<file path="config.mk">
export PLATFORM = ihp-sg13g2
export DESIGN_NAME = trap_peak_detector
export DESIGN_NICKNAME = d
export VERILOG_FILES = /design/src/rtl/trap_peak_detector.sv
export SDC_FILE = /design/constraint.sdc
export NUM_CORES = 1
export LEC_CHECK = 0
export BUFFER_PORTS_ARGS = -buffer_cell sg13g2_buf_4
export CORE_MARGIN = 20
export CORE_UTILIZATION = 45
export CTS_BUF_LIST = sg13g2_buf_16
export DETAILED_ROUTE_END_ITERATION = 10
export SLEW_MARGIN = 20
export SYNTH_ARGS = -nofsm -noshare
export SYNTH_HDL_FRONTEND = slang
export SYNTH_SLANG_ARGS = --single-unit
</file>
<file path="constraint.sdc">
create_clock -name clk -period 3.4 [get_ports clk]
set_input_delay 0.17 -clock clk [delete_from_list [all_inputs] [get_ports clk]]
set_output_delay 0.17 -clock clk [all_outputs]
set_load 0.01 [all_outputs]
</file>
<file path="src/rtl/trap_peak_detector.sv">
// Peak detector for the trapezoidal filter output: finds threshold-crossing pulses and
// emits one record per pulse (maximum, timestamp of maximum, pile-up flag).
module trap_peak_detector #(
  parameter int FILTER_W  = 22,
  parameter int TS_W      = 32,
  parameter int THRESHOLD = 100,
  parameter int HOLDOFF   = 4,
  parameter int MAX_WIDTH = 16
) (
  input  logic                       clk,
  input  logic                       reset,
  input  logic signed [FILTER_W-1:0] in_data,
  input  logic                       in_valid,
  output logic signed [FILTER_W-1:0] peak_amplitude,
  output logic [TS_W-1:0]            peak_time,
  output logic                       peak_pileup,
  output logic                       peak_valid,
  output logic                       busy
);

  localparam int WW = $clog2(MAX_WIDTH + 1);
  localparam int HW = (HOLDOFF > 1) ? $clog2(HOLDOFF) : 1;
  localparam logic signed [FILTER_W-1:0] THR       = FILTER_W'(THRESHOLD);
  localparam logic [WW-1:0]              MAXW      = WW'(MAX_WIDTH);
  localparam logic [HW-1:0]              HOLD_LAST = HW'((HOLDOFF > 0) ? HOLDOFF - 1 : 0);

  typedef enum logic [1:0] {IDLE, RISE, HOLD} state_t;

  // With no holdoff a finished pulse returns straight to IDLE.
  localparam state_t POST = (HOLDOFF == 0) ? IDLE : HOLD;

  state_t                     state, state_nxt;
  logic [TS_W-1:0]            ts;
  logic                       prev_above;
  logic signed [FILTER_W-1:0] max_amp, max_nxt;
  logic [TS_W-1:0]            max_ts, maxts_nxt;
  logic [WW-1:0]              width, width_nxt;
  logic [HW-1:0]              hold_cnt, hold_nxt;
  logic                       above, emit, pileup;

  function automatic logic is_above(input logic signed [FILTER_W-1:0] s);
    return s > THR;
  endfunction

  assign above = is_above(in_data);
  assign busy  = (state != IDLE);

  always_ff @(posedge clk or posedge reset) begin
    if (reset) state <= IDLE;
    else       state <= state_nxt;
  end

  always_comb begin
    state_nxt = state;
    max_nxt   = max_amp;
    maxts_nxt = max_ts;
    width_nxt = width;
    hold_nxt  = hold_cnt;
    emit      = 1'b0;
    pileup    = 1'b0;
    if (in_valid) begin
      unique case (state)
        IDLE: begin
          if (above && !prev_above) begin
            state_nxt = RISE;
            max_nxt   = in_data;
            maxts_nxt = ts;
            width_nxt = WW'(1);
          end
        end
        RISE: begin
          if (above) begin
            // Strict compare: the earliest sample of a flat top keeps the timestamp.
            if (in_data > max_amp) begin
              max_nxt   = in_data;
              maxts_nxt = ts;
            end
            width_nxt = width + 1'b1;
            if (width_nxt == MAXW) begin
              emit      = 1'b1;
              pileup    = 1'b1;
              state_nxt = POST;
              hold_nxt  = '0;
            end
          end else begin
            emit      = 1'b1;
            state_nxt = POST;
            hold_nxt  = '0;
          end
        end
        HOLD: begin
          if (hold_cnt == HOLD_LAST) state_nxt = IDLE;
          else                       hold_nxt  = hold_cnt + 1'b1;
        end
        default: state_nxt = IDLE;
      endcase
    end
  end

  always_ff @(posedge clk or posedge reset) begin
    if (reset) begin
      ts             <= '0;
      prev_above     <= 1'b0;
      max_amp        <= '0;
      max_ts         <= '0;
      width          <= '0;
      hold_cnt       <= '0;
      peak_amplitude <= '0;
      peak_time      <= '0;
      peak_pileup    <= 1'b0;
      peak_valid     <= 1'b0;
    end else begin
      ts         <= ts + 1'b1;
      max_amp    <= max_nxt;
      max_ts     <= maxts_nxt;
      width      <= width_nxt;
      hold_cnt   <= hold_nxt;
      peak_valid <= emit;
      if (in_valid) prev_above <= above;
      if (emit) begin
        peak_amplitude <= max_nxt;
        peak_time      <= maxts_nxt;
        peak_pileup    <= pileup;
      end
    end
  end

endmodule

</file>
; ---- Word level (Yosys, flattened, before mapping)
; Cells that the tools add are included.
; Widths: inputs -> output; s select.
[totals]
output_inout_bits = 57
regBits = 152
wordCells = 63
[op_classes]
addsub = 3
muxes = 29
eq_ne = 9
order_cmp = 2
reduce_logical = 9
[ops]
columns = operator, n
row1 = $mux 32, 4
row2 = $mux 22, 4
row3 = $pmux 32 s2, 1
row4 = $pmux 22 s2, 1
row5 = $add 32x1->32 const B, 1
row6 = $gt 22x22->1, 1
row7 = $gt 22x8->1 const B, 1
row8 = $mux 2, 7
row9 = $reduce_and 4->1, 3
row10 = $mux 5, 2
row11 = $pmux 5 s2, 1
row12 = $ne 2x2->1 const B, 4
row13 = $mux 1, 7
row14 = $pmux 2 s3, 1
row15 = $reduce_bool 2->1, 3
row16 = $add 5x1->5 const B, 1
row17 = $eq 5x5->1 const B, 1
row18 = $eq 2x2->1 const B, 2
row19 = $pmux 2 s2, 1
row20 = $ne 3x3->1 const B, 1
row21 = $add 2x1->2 const B, 1
row22 = $eq 2x1->1 const B, 1
row23 = $logic_not 2->1, 1
row24 = $logic_and 1x1->1, 1
row25 = $logic_not 1->1, 1

; ---- Logic depth before layout (Yosys ltp)
; Gate-level depths: netlist of run 1.
[logic_depth]
depth_word = 6
depth_mapped = 14

; ---- Worst setup path before layout of run 1
; OpenSTA, ideal clock, no wires.
[synth_timing]
kind = register to register
start = register ts[1]
end = register ts[31]
period_less_slack_ns = 1.564
required_time_ns = 3.278
arrival_time_ns = 1.441
setup_ns = 0.122
path_buffers = 3
slack_ns = 1.836
path_stages_with_launch = 11
cell_sequence = dfrbpq_1 -> buf_8 -> and4_1 -> buf_4 -> nand4_1 -> nor4_2 -> and3_1 -> and2_2 -> buf_8 -> nand4_1 -> xnor2_1
[synth_between]
elab_chain_cells = 1
[synth_lines]
columns = item, line_no
row1 = from (decl), 33  ; logic [TS_W-1:0] ts;
row2 = from (signal assigned), 113  ; ts <= ts + 1'b1;
row3 = $add 32x1->32, 113
; No other way between the ends.
; A chain may end at the register's enable or synchronous reset.

; ---- Final worst setup path of run 1
[layout_timing]
start = register max_amp[20]
end = register peak_time[8]
[layout_between]
elab_chain_cells = 5
[layout_lines]
columns = item, line_no
row1 = from (decl), 35  ; logic signed [FILTER_W-1:0] max_amp, max_nxt;
row2 = from (signal assigned), 114  ; max_amp <= max_nxt;
row3 = $gt 22x22->1, 74  ; if (in_data > max_amp) begin
row4 = $mux 32, 74
row5 = $mux 32, 72  ; if (above) begin
row6 = $pmux 32 s2, 62  ; unique case (state)
row7 = $mux 32, 61  ; if (in_valid) begin
row8 = to (signal assigned), 122  ; peak_time <= maxts_nxt;
row9 = to (decl), 15  ; output logic [TS_W-1:0] peak_time,
; No other way between the ends.

==> results.cfg, run 1 <==
[global_routing]
antenna_found_initial = 0
grt_usage_pct = 8.08
grt_max_degree = 17
grt_pass1_wl_mm = 53.4
grt_pass1_vias = 8265
grt_overflow = 0

[timing]
worst_pin_slew_ns = 0.479
slew_headroom_pct = 80.9
grt_setup_unrepaired = no
finalMaxSlewViolations = 0
hold_ws_ns = 0.101
finalCritPeriodShare_pct = 69.5
drv_fanout = 1
tns_ns = 0
skew_ns = 0.00446
hold_viol_final = 0
period_minus_slack_ns = 2.36
worst_slack_ns = 1.04
setup_viol = 0
fmax_ghz = 0.423

[synth]
post_synth_num_cell_types = 32
ys.flop_type = dfrbpq_1
syn_area_um2 = 16800
syn_area_per_cell_um2 = 15.4
synth_top_area_cell = dfrbpq_1
synth-warning-count = 1
ys_seq_area_share_pct = 44.4
yosysTopAreaCellShare_pct = 44.4
synth.top_cells.by_area = dfrbpq_1 (44%), nand3_1 (9.1%), a21o_1 (8.3%)
ys_ff_latch = 152
synth.most_common_cell = nand2_1
synth_nets = 1114
synthCells = 1089
synth_common_cells = nand2_1 (178), nand3_1 (169), dfrbpq_1 (152)

[setup_path]
cp_data_required_time_ns = 3.56
start_kind = flop
criticalPathCategory = flop to flop
cp_max_fo = 8
cp_common_cell = buf_1
r2r_slack_ns = 1.04
cp-end-kind = flop
critical_path.slowest_cell = a221oi_1
rr_startpoint = max_amp[20]
critPathTopFamily = buffers and inverters
r2r_end = peak_time[8]
path_buf_inv = 4
cpPeakStageDelay_ns = 0.44
crit_chain = xnor2_1 > nand4_1 > nor4_1 > a21oi_1 > a221oi_1 > buf_1 > buf_1 > buf_1 > buf_1 > nand4_1 > nand3_1
reg2reg_depth = 11
worstPathArrival_ns = 2.52

[clock_network]
post-cts-setup-buffer-count = 0
clock-sinks = 152
ctsHoldBuffers = 0
cts_tree = done
cts_buffer_depth = 3
clockRootBuffer = buf_16
path_clk_slew_ns = 0.02
cts_buffers = 49
htree_levels = 5
cts_resized = 0
clk_latency_ns = 0.29

[cells_and_area]
stdcell_area_um2 = 19900
diodes = 0
seqCellArea_um2 = 7450
finalNetCount = 1281
n_fill_cell = 2035
multi_input_area_um2 = 7800
fin_cells = 1262
drive_above_1_share_pct = 10.7
area.growth.synth_to_final_pct = 18.8

[hold_path]
worstHoldEndpoint = peak_amplitude[4]
min_path_cells = 3
hp-class = input pin to flop
min_from = in_data[4]

[die]
die_h_um = 233
core_region_area_um2 = 36500
dieArea_um2 = 54400
num_rows = 50
taps = 0
initial_core_util_pct = 46.0
die_w_um = 233
ios = 82

[placed_design]
pre_cts_ws_ns = 1.11
hpwl_mm = 24.9
dpl-instance-area_um2 = 17700
place.gp.congestion = 0.485
dp_cells = 1205
io_buffers = 81

[drt]
drt_pass1_iterations = 4
vias = 8167
metal2_length_mm = 17.7
drcViolationCount = 0
wirelength_mm = 33.2
wl_per_cell_um = 26.3
metal3_length_mm = 14.4
ant_nets = 0
wl_metal4_mm = 1.12
vias_per_cell = 6.47
first_iter_violations = 474

[run_status]
failed_checks = max-fanout violations
status = complete, but fails checks

[pwr]
powerDensity_nw_per_um2 = 364
p_leak_nw = 1170
peakVddDrop_mv = 7.80

[job]
cap_violations = 0
[report_power, final]
group / internal [mW] / switching [mW]
Sequential: 2.84 / 0.196
Combinational: 0.582 / 0.797
Clock: 2.09 / 0.740
[layer usage]
layer	GRT usage, %	part of all wire [%]
Metal5	0	0
Metal4	0.153	3.4
Metal3	12.7	43
Metal2	20.3	53
[kinds of logic (layout without fill, tap and decap cells)]
logic type	Yosys count	in the layout	share of synthesized area, %
buffers and inverters	144	317	9.20
AND/OR/NAND/NOR	551	551	28.8
flip-flops	152	152	44.4
multiplexers	2	2	0.216
AO/OA/AOI/OAI	200	200	14.0
XOR/XNOR	40	40	3.46
[through the flow]
step / power [mW] / utilization, %
after global routing: 7.55 / 54.7
after floorplan: 3.98 / -
after CTS: 7.28 / 54.7
after detailed placement: 4.43 / 48.5
final: 7.25 / 54.7
after global placement: 4.41 / 48.5
[cell usage in the layout, fill, tap and decap left out, types with 2 or more instances in the layout]
cell      instances
nor2b_1          18
and3_1            3
nand3b_1          2
and2_1           46
a22oi_1          57
xnor2_1          26
a21oi_1          11
dfrbpq_1        152
nor2_1           26
o21ai_1          17
nand4_1          61
and4_1            8
nand2_1         178
a221oi_1          5
nand2b_1         20
buf_4            81
a21o_1          110
buf_16           49
nor3_1            7
nor4_1            8
buf_1           152
xor2_1           14
mux2_1            2
nand3_1         169
inv_1            33
[flip-flops by register name (all words and copies together) (netlist names), 2 cells and up]
signal,flops
peak_amplitude,22
max_ts,32
max_amp,22
state,2
ts,32
width,5
hold_cnt,2
peak_time,32
[layout make-up]
class | count | area share, %
clock buffers | 49 | 11.1
flip-flops and latches | 152 | 37.3
inverters | 26 | 0.737
clock inverters | 8 | 0.218
multi-input cells | 793 | 39.1
repair buffers | 234 | 11.5
[worst max-delay path by stage]
stage	endpoint	cells after the start	slack [ns]	start
2_1_floorplan	hold_cnt[0]	1	0.43	reset
3_3_place_gp	peak_time[10]	12	1.24	in_data[17]
3_5_place_dp	peak_time[12]	12	1.11	in_data[17]
4_1_cts	peak_time[10]	11	1.09	max_amp[20]
5_1_grt	peak_time[12]	11	0.87	max_amp[20]
6_report	peak_time[8]	11	1.04	max_amp[20]
[worst register-to-register path, stage by stage (launching register included)]
cell and delay (ns):
dfrbpq_1 0.24, xnor2_1 0.12, nand4_1 0.13, nor4_1 0.19, a21oi_1 0.10, a221oi_1 0.44, buf_1 0.26, buf_1 0.18
buf_1 0.18, buf_1 0.19, nand4_1 0.14, nand3_1 0.07
Power figures use the tool's default switching activity.
==> inputs of run 2 (changes only) <==
--- a/config.mk
+++ b/config.mk
@@ -10,6 +10,7 @@
 export CORE_UTILIZATION = 45
 export CTS_BUF_LIST = sg13g2_buf_16
 export DETAILED_ROUTE_END_ITERATION = 10
+export PLACE_DENSITY = 0.66
 export SLEW_MARGIN = 20
 export SYNTH_ARGS = -nofsm -noshare
 export SYNTH_HDL_FRONTEND = slang
==> constraint.sdc (replaced) <==
create_clock -name clk -period 2.1 [get_ports clk]
set_input_delay 0.105 -clock clk [delete_from_list [all_inputs] [get_ports clk]]
set_output_delay 0.105 -clock clk [all_outputs]
set_load 0.01 [all_outputs]
==> results.cfg, run 2 (synthesis results as in run 1) <==
[setup_path]
cp-end-kind = flop
r2r_slack_ns = 0.23
reg2reg_depth = 10
rr_startpoint = max_amp[20]
cp_data_required_time_ns = 2.26
criticalPathCategory = flop to flop
start_kind = flop
cp_max_fo = 8
worstPathArrival_ns = 2.03
r2r_end = max_amp[12]

[timing]
fmax_ghz = 0.535
grt_setup_unrepaired = no
finalCritPeriodShare_pct = 89.0
period_minus_slack_ns = 1.87
finalMaxSlewViolations = 0
tns_ns = 0
setup_viol = 0
worst_slack_ns = 0.232
worst_pin_slew_ns = 0.269
drv_fanout = 1
skew_ns = 0.00629
hold_viol_final = 0
slew_headroom_pct = 89.3

[clock_network]
htree_levels = 5
clock-sinks = 152
path_clk_slew_ns = 0.02
clk_latency_ns = 0.29
post-cts-setup-buffer-count = 0
cts_tree = done
ctsHoldBuffers = 0
cts_buffer_depth = 3
cts_resized = 0
cts_buffers = 49
clockRootBuffer = buf_16

[die]
core_region_area_um2 = 36500
ios = 82
num_rows = 50
die_h_um = 233
initial_core_util_pct = 46.0
die_w_um = 233
taps = 0
dieArea_um2 = 54400

[global_routing]
grt_max_degree = 17
grt_overflow = 0
grt_pass1_wl_mm = 53.6
grt_pass1_vias = 8245
antenna_found_initial = 0
grt_usage_pct = 8.18

[drt]
wirelength_mm = 34.0
ant_nets = 0
drcViolationCount = 0
vias = 8256
drt_pass1_iterations = 4
vias_per_cell = 6.42
wl_per_cell_um = 26.4
first_iter_violations = 393

[job]
cap_violations = 0

[placed_design]
dp_cells = 1229
hpwl_mm = 25.4
io_buffers = 81
place.gp.congestion = 0.491
pre_cts_ws_ns = 0.209

[pwr]
powerDensity_nw_per_um2 = 587
peakVddDrop_mv = 27.0
p_leak_nw = 1160

[cells_and_area]
diodes = 0
final_cell_mix = nand2_1 (178), nand3_1 (169), buf_1 (163)
drive_above_1_share_pct = 11.7
fin_cells = 1286
multi_input_area_um2 = 7810
layout_commonest_cell = nand2_1
reg_top3 = max_ts: 32 flops, peak_time: 32 flops, ts: 32 flops
area.growth.synth_to_final_pct = 20.3
seqCellArea_um2 = 7450
finalNetCount = 1305
n_fill_cell = 2014

[run_status]
status = complete, but fails checks
failed_checks = max-fanout violations

[hold_path]
worstHoldEndpoint = peak_amplitude[4]
min_path_cells = 3
min_from = in_data[4]
hp-class = input pin to flop
run 2: worst max-delay path by stage:
stage                           start           endpoint  slack (ns)  cells after the start
after global placement    max_amp[20]        max_amp[12]        0.28                     10
after detailed placement  max_amp[20]  peak_amplitude[7]        0.21                     10
after floorplan                 reset        hold_cnt[0]        0.47                      1
final                     max_amp[20]        max_amp[12]        0.23                     10
after CTS                 max_amp[20]          max_ts[0]        0.20                     10
after global routing      max_amp[20]       peak_time[6]        0.06                     10
run 2: through the flow:
stage / cell area (um2) / utilization, % / hold WS [ns] / power [mW]
global placement: 17900 / 49.1 / 0.276 / 7.20
floorplan: 16800 / - / 0.237 / 6.43
detailed placement: 17900 / 49.1 / 0.284 / 7.25
CTS: 20200 / 55.3 / 0.00514 / 11.9
global route: 20200 / 55.4 / 0.0107 / 12.3
finish: 20200 / 55.4 / 0.0355 / 11.9
run 2: per-layer routing:
layer	vias up	GRT usage (%)	routed length [um]
Metal5	-	0	19
Metal4	5	0	1010
Metal3	185	13.1	14900
Metal2	3750	20.3	18000
Metal1	4316	-	-
run 2: critical path, stage by stage (launching register included):
cell	delay, ns
dfrbpq_1	0.24
xnor2_1	0.12
nand4_1	0.14
nor4_2	0.16
a21oi_1	0.09
a221oi_1	0.19
buf_1	0.18
buf_1	0.19
buf_1	0.21
a21o_1	0.16
nand3_1	0.06
run 2: layout make-up:
cell class,instances,share of cell area [%]
inverters,26,0.737
clock inverters,8,0.216
repair buffers,258,12.5
flip-flops and latches,152,36.9
multi-input cells,793,38.7
clock buffers,49,11.0
run 2: power breakdown:
part | switching (mW) | total [mW] | internal (mW)
combinational | 1.32 | 2.32 | 1.00
sequential | 0.324 | 4.93 | 4.60
clock | 1.22 | 4.61 | 3.39
total | 2.86 | 11.9 | 8.99
==> inputs of run 3 (changes only) <==
--- a/config.mk
+++ b/config.mk
@@ -7,10 +7,10 @@
 export LEC_CHECK = 0
 export BUFFER_PORTS_ARGS = -buffer_cell sg13g2_buf_4
 export CORE_MARGIN = 20
-export CORE_UTILIZATION = 45
+export CORE_UTILIZATION = 55
 export CTS_BUF_LIST = sg13g2_buf_16
 export DETAILED_ROUTE_END_ITERATION = 10
-export PLACE_DENSITY = 0.66
+export PLACE_DENSITY = 0.79
 export SLEW_MARGIN = 20
 export SYNTH_ARGS = -nofsm -noshare
 export SYNTH_HDL_FRONTEND = slang
==> constraint.sdc (replaced) <==
create_clock -name clk -period 2.1 [get_ports clk]
set_input_delay 0.105 -clock clk [delete_from_list [all_inputs] [get_ports clk]]
set_output_delay 0.105 -clock clk [all_outputs]
set_load 0.1 [all_outputs]
==> results.cfg, run 3 (synthesis results as in run 1) <==
[run_status]
status = complete, but fails checks
failed_checks = max-fanout violations

[drt]
wl_per_cell_um = 26.9
vias_per_cell = 6.64
drt_pass1_iterations = 5
first_iter_violations = 503
ant_nets = 0
drcViolationCount = 0
wirelength_mm = 34.6
vias = 8552

[die]
core_region_area_um2 = 29600
taps = 0
die_h_um = 215
ios = 82
dieArea_um2 = 46100
initial_core_util_pct = 56.6
num_rows = 45
die_w_um = 215

[placed_design]
io_buffers = 81
place.gp.congestion = 0.485
dp_cells = 1222
hpwl_mm = 24.9
pre_cts_ws_ns = 0.212

[timing]
finalCritPeriodShare_pct = 91.6
tns_ns = 0
hold_viol_final = 0
hold_ws_ns = 0.0417
fmax_ghz = 0.520
slew_headroom_pct = 84.8
period_minus_slack_ns = 1.92
worst_pin_slew_ns = 0.382
grt_setup_unrepaired = no
skew_ns = 0.0172
finalMaxSlewViolations = 0
setup_viol = 0
drv_fanout = 1
worst_slack_ns = 0.177

[setup_path]
cp-end-kind = flop
r2r_end = peak_amplitude[12]
criticalPathCategory = flop to flop
cp_max_fo = 8
worstPathArrival_ns = 2.08
reg2reg_depth = 10
rr_startpoint = max_amp[20]
cp_data_required_time_ns = 2.26
r2r_slack_ns = 0.18
start_kind = flop

[cells_and_area]
diodes = 0
finalNetCount = 1306
n_fill_cell = 1402
layout_commonest_cell = nand2_1
reg_top3 = max_ts: 32 flops, peak_time: 32 flops, ts: 32 flops
multi_input_area_um2 = 7800
fin_cells = 1287
final_cell_mix = nand2_1 (178), nand3_1 (169), buf_1 (153)
area.growth.synth_to_final_pct = 20.5
seqCellArea_um2 = 7450
drive_above_1_share_pct = 11.8

[global_routing]
busiest_layer = Metal2
grt_pass1_wl_mm = 54.6
grtUsagemetal4_pct = 0.329
grt_overflow = 0
grtUsagemetal3_pct = 15.1
antenna_found_initial = 0
grt_use_metal2_pct = 25.8
grt_max_degree = 17
grt_pass1_vias = 8424
grt_usage_pct = 10.0

[pwr]
powerDensity_nw_per_um2 = 628
p_leak_nw = 749
power_mw = 12.7
peakVddDrop_mv = 14.3

[clock_network]
htree_levels = 5
cts_buffer_depth = 3
clock-sinks = 152
path_clk_slew_ns = 0.02
cts_resized = 0
clk_latency_ns = 0.30
cts_buffers = 49
cts_tree = done
clockRootBuffer = buf_16

[hold_path]
worstHoldEndpoint = peak_amplitude[9]
min_path_cells = 3
min_from = in_data[9]
hp-class = input pin to flop

[job]
cap_violations = 0
[run 3: cell types whose count changed in the layout (fill, tap and decap cells not counted), sizes merged]
cell | previous run | this run
dlygate4sd3 | 0 | 8
buf | 307 | 300
[run 3: power breakdown]
group	switching (mW)	total [mW]	internal [mW]
Combinational	2.18	3.19	1.00
Clock	1.20	4.58	3.39
Sequential	0.329	4.93	4.60
[run 3: routing by layer]
| metal | wire (um) | part of all wire [%] |
|---|---|---|
| Metal5 | 2 | 0.0058 |
| Metal2 | 18200 | 53 |
| Metal4 | 1810 | 5.2 |
| Metal3 | 14600 | 42 |
[run 3: through the flow]
stage	util [%]	cell area, um2
after floorplan	-	16800
after global placement	60.2	17800
after detailed placement	60.2	17800
after CTS	67.8	20100
after global routing	68.3	20200
final	68.3	20200
[run 3: final cells by class]
| cell class | count | area share, % |
|---|---|---|
| clock inverter | 8 | 0.215 |
| sequential | 152 | 36.8 |
| inverter | 26 | 0.735 |
| multi-input combinational | 793 | 38.5 |
| clock buffer | 49 | 11.0 |
| timing repair buffer | 259 | 12.7 |
[run 3: worst max-delay path by stage]
stage	cells past startpoint	slack [ns]	from	endpoint
after detailed placement	10	0.21	max_amp[20]	peak_time[16]
after global placement	10	0.29	max_amp[20]	peak_amplitude[12]
after floorplan	1	0.47	reset	hold_cnt[0]
after global routing	10	0.03	max_amp[20]	peak_amplitude[12]
after CTS	10	0.20	max_amp[20]	peak_time[7]
final	10	0.18	max_amp[20]	peak_amplitude[12]
[run 3: worst max-delay path, stage by stage (launching register included)]
cell	delay, ns
dfrbpq_1	0.24
xnor2_1	0.12
nand4_1	0.13
nor4_1	0.22
a21oi_1	0.11
a221oi_1	0.19
buf_2	0.18
buf_1	0.16
buf_1	0.19
nand4_1	0.19
nand3_1	0.07
[run 3: timing repair]
action / in CTS / in global routing
endpoints found under the hold margin: 0 / 8
endpoints found under the setup margin: 0 / 0
setup buffers: 0 / 0
hold buffers: 0 / 8
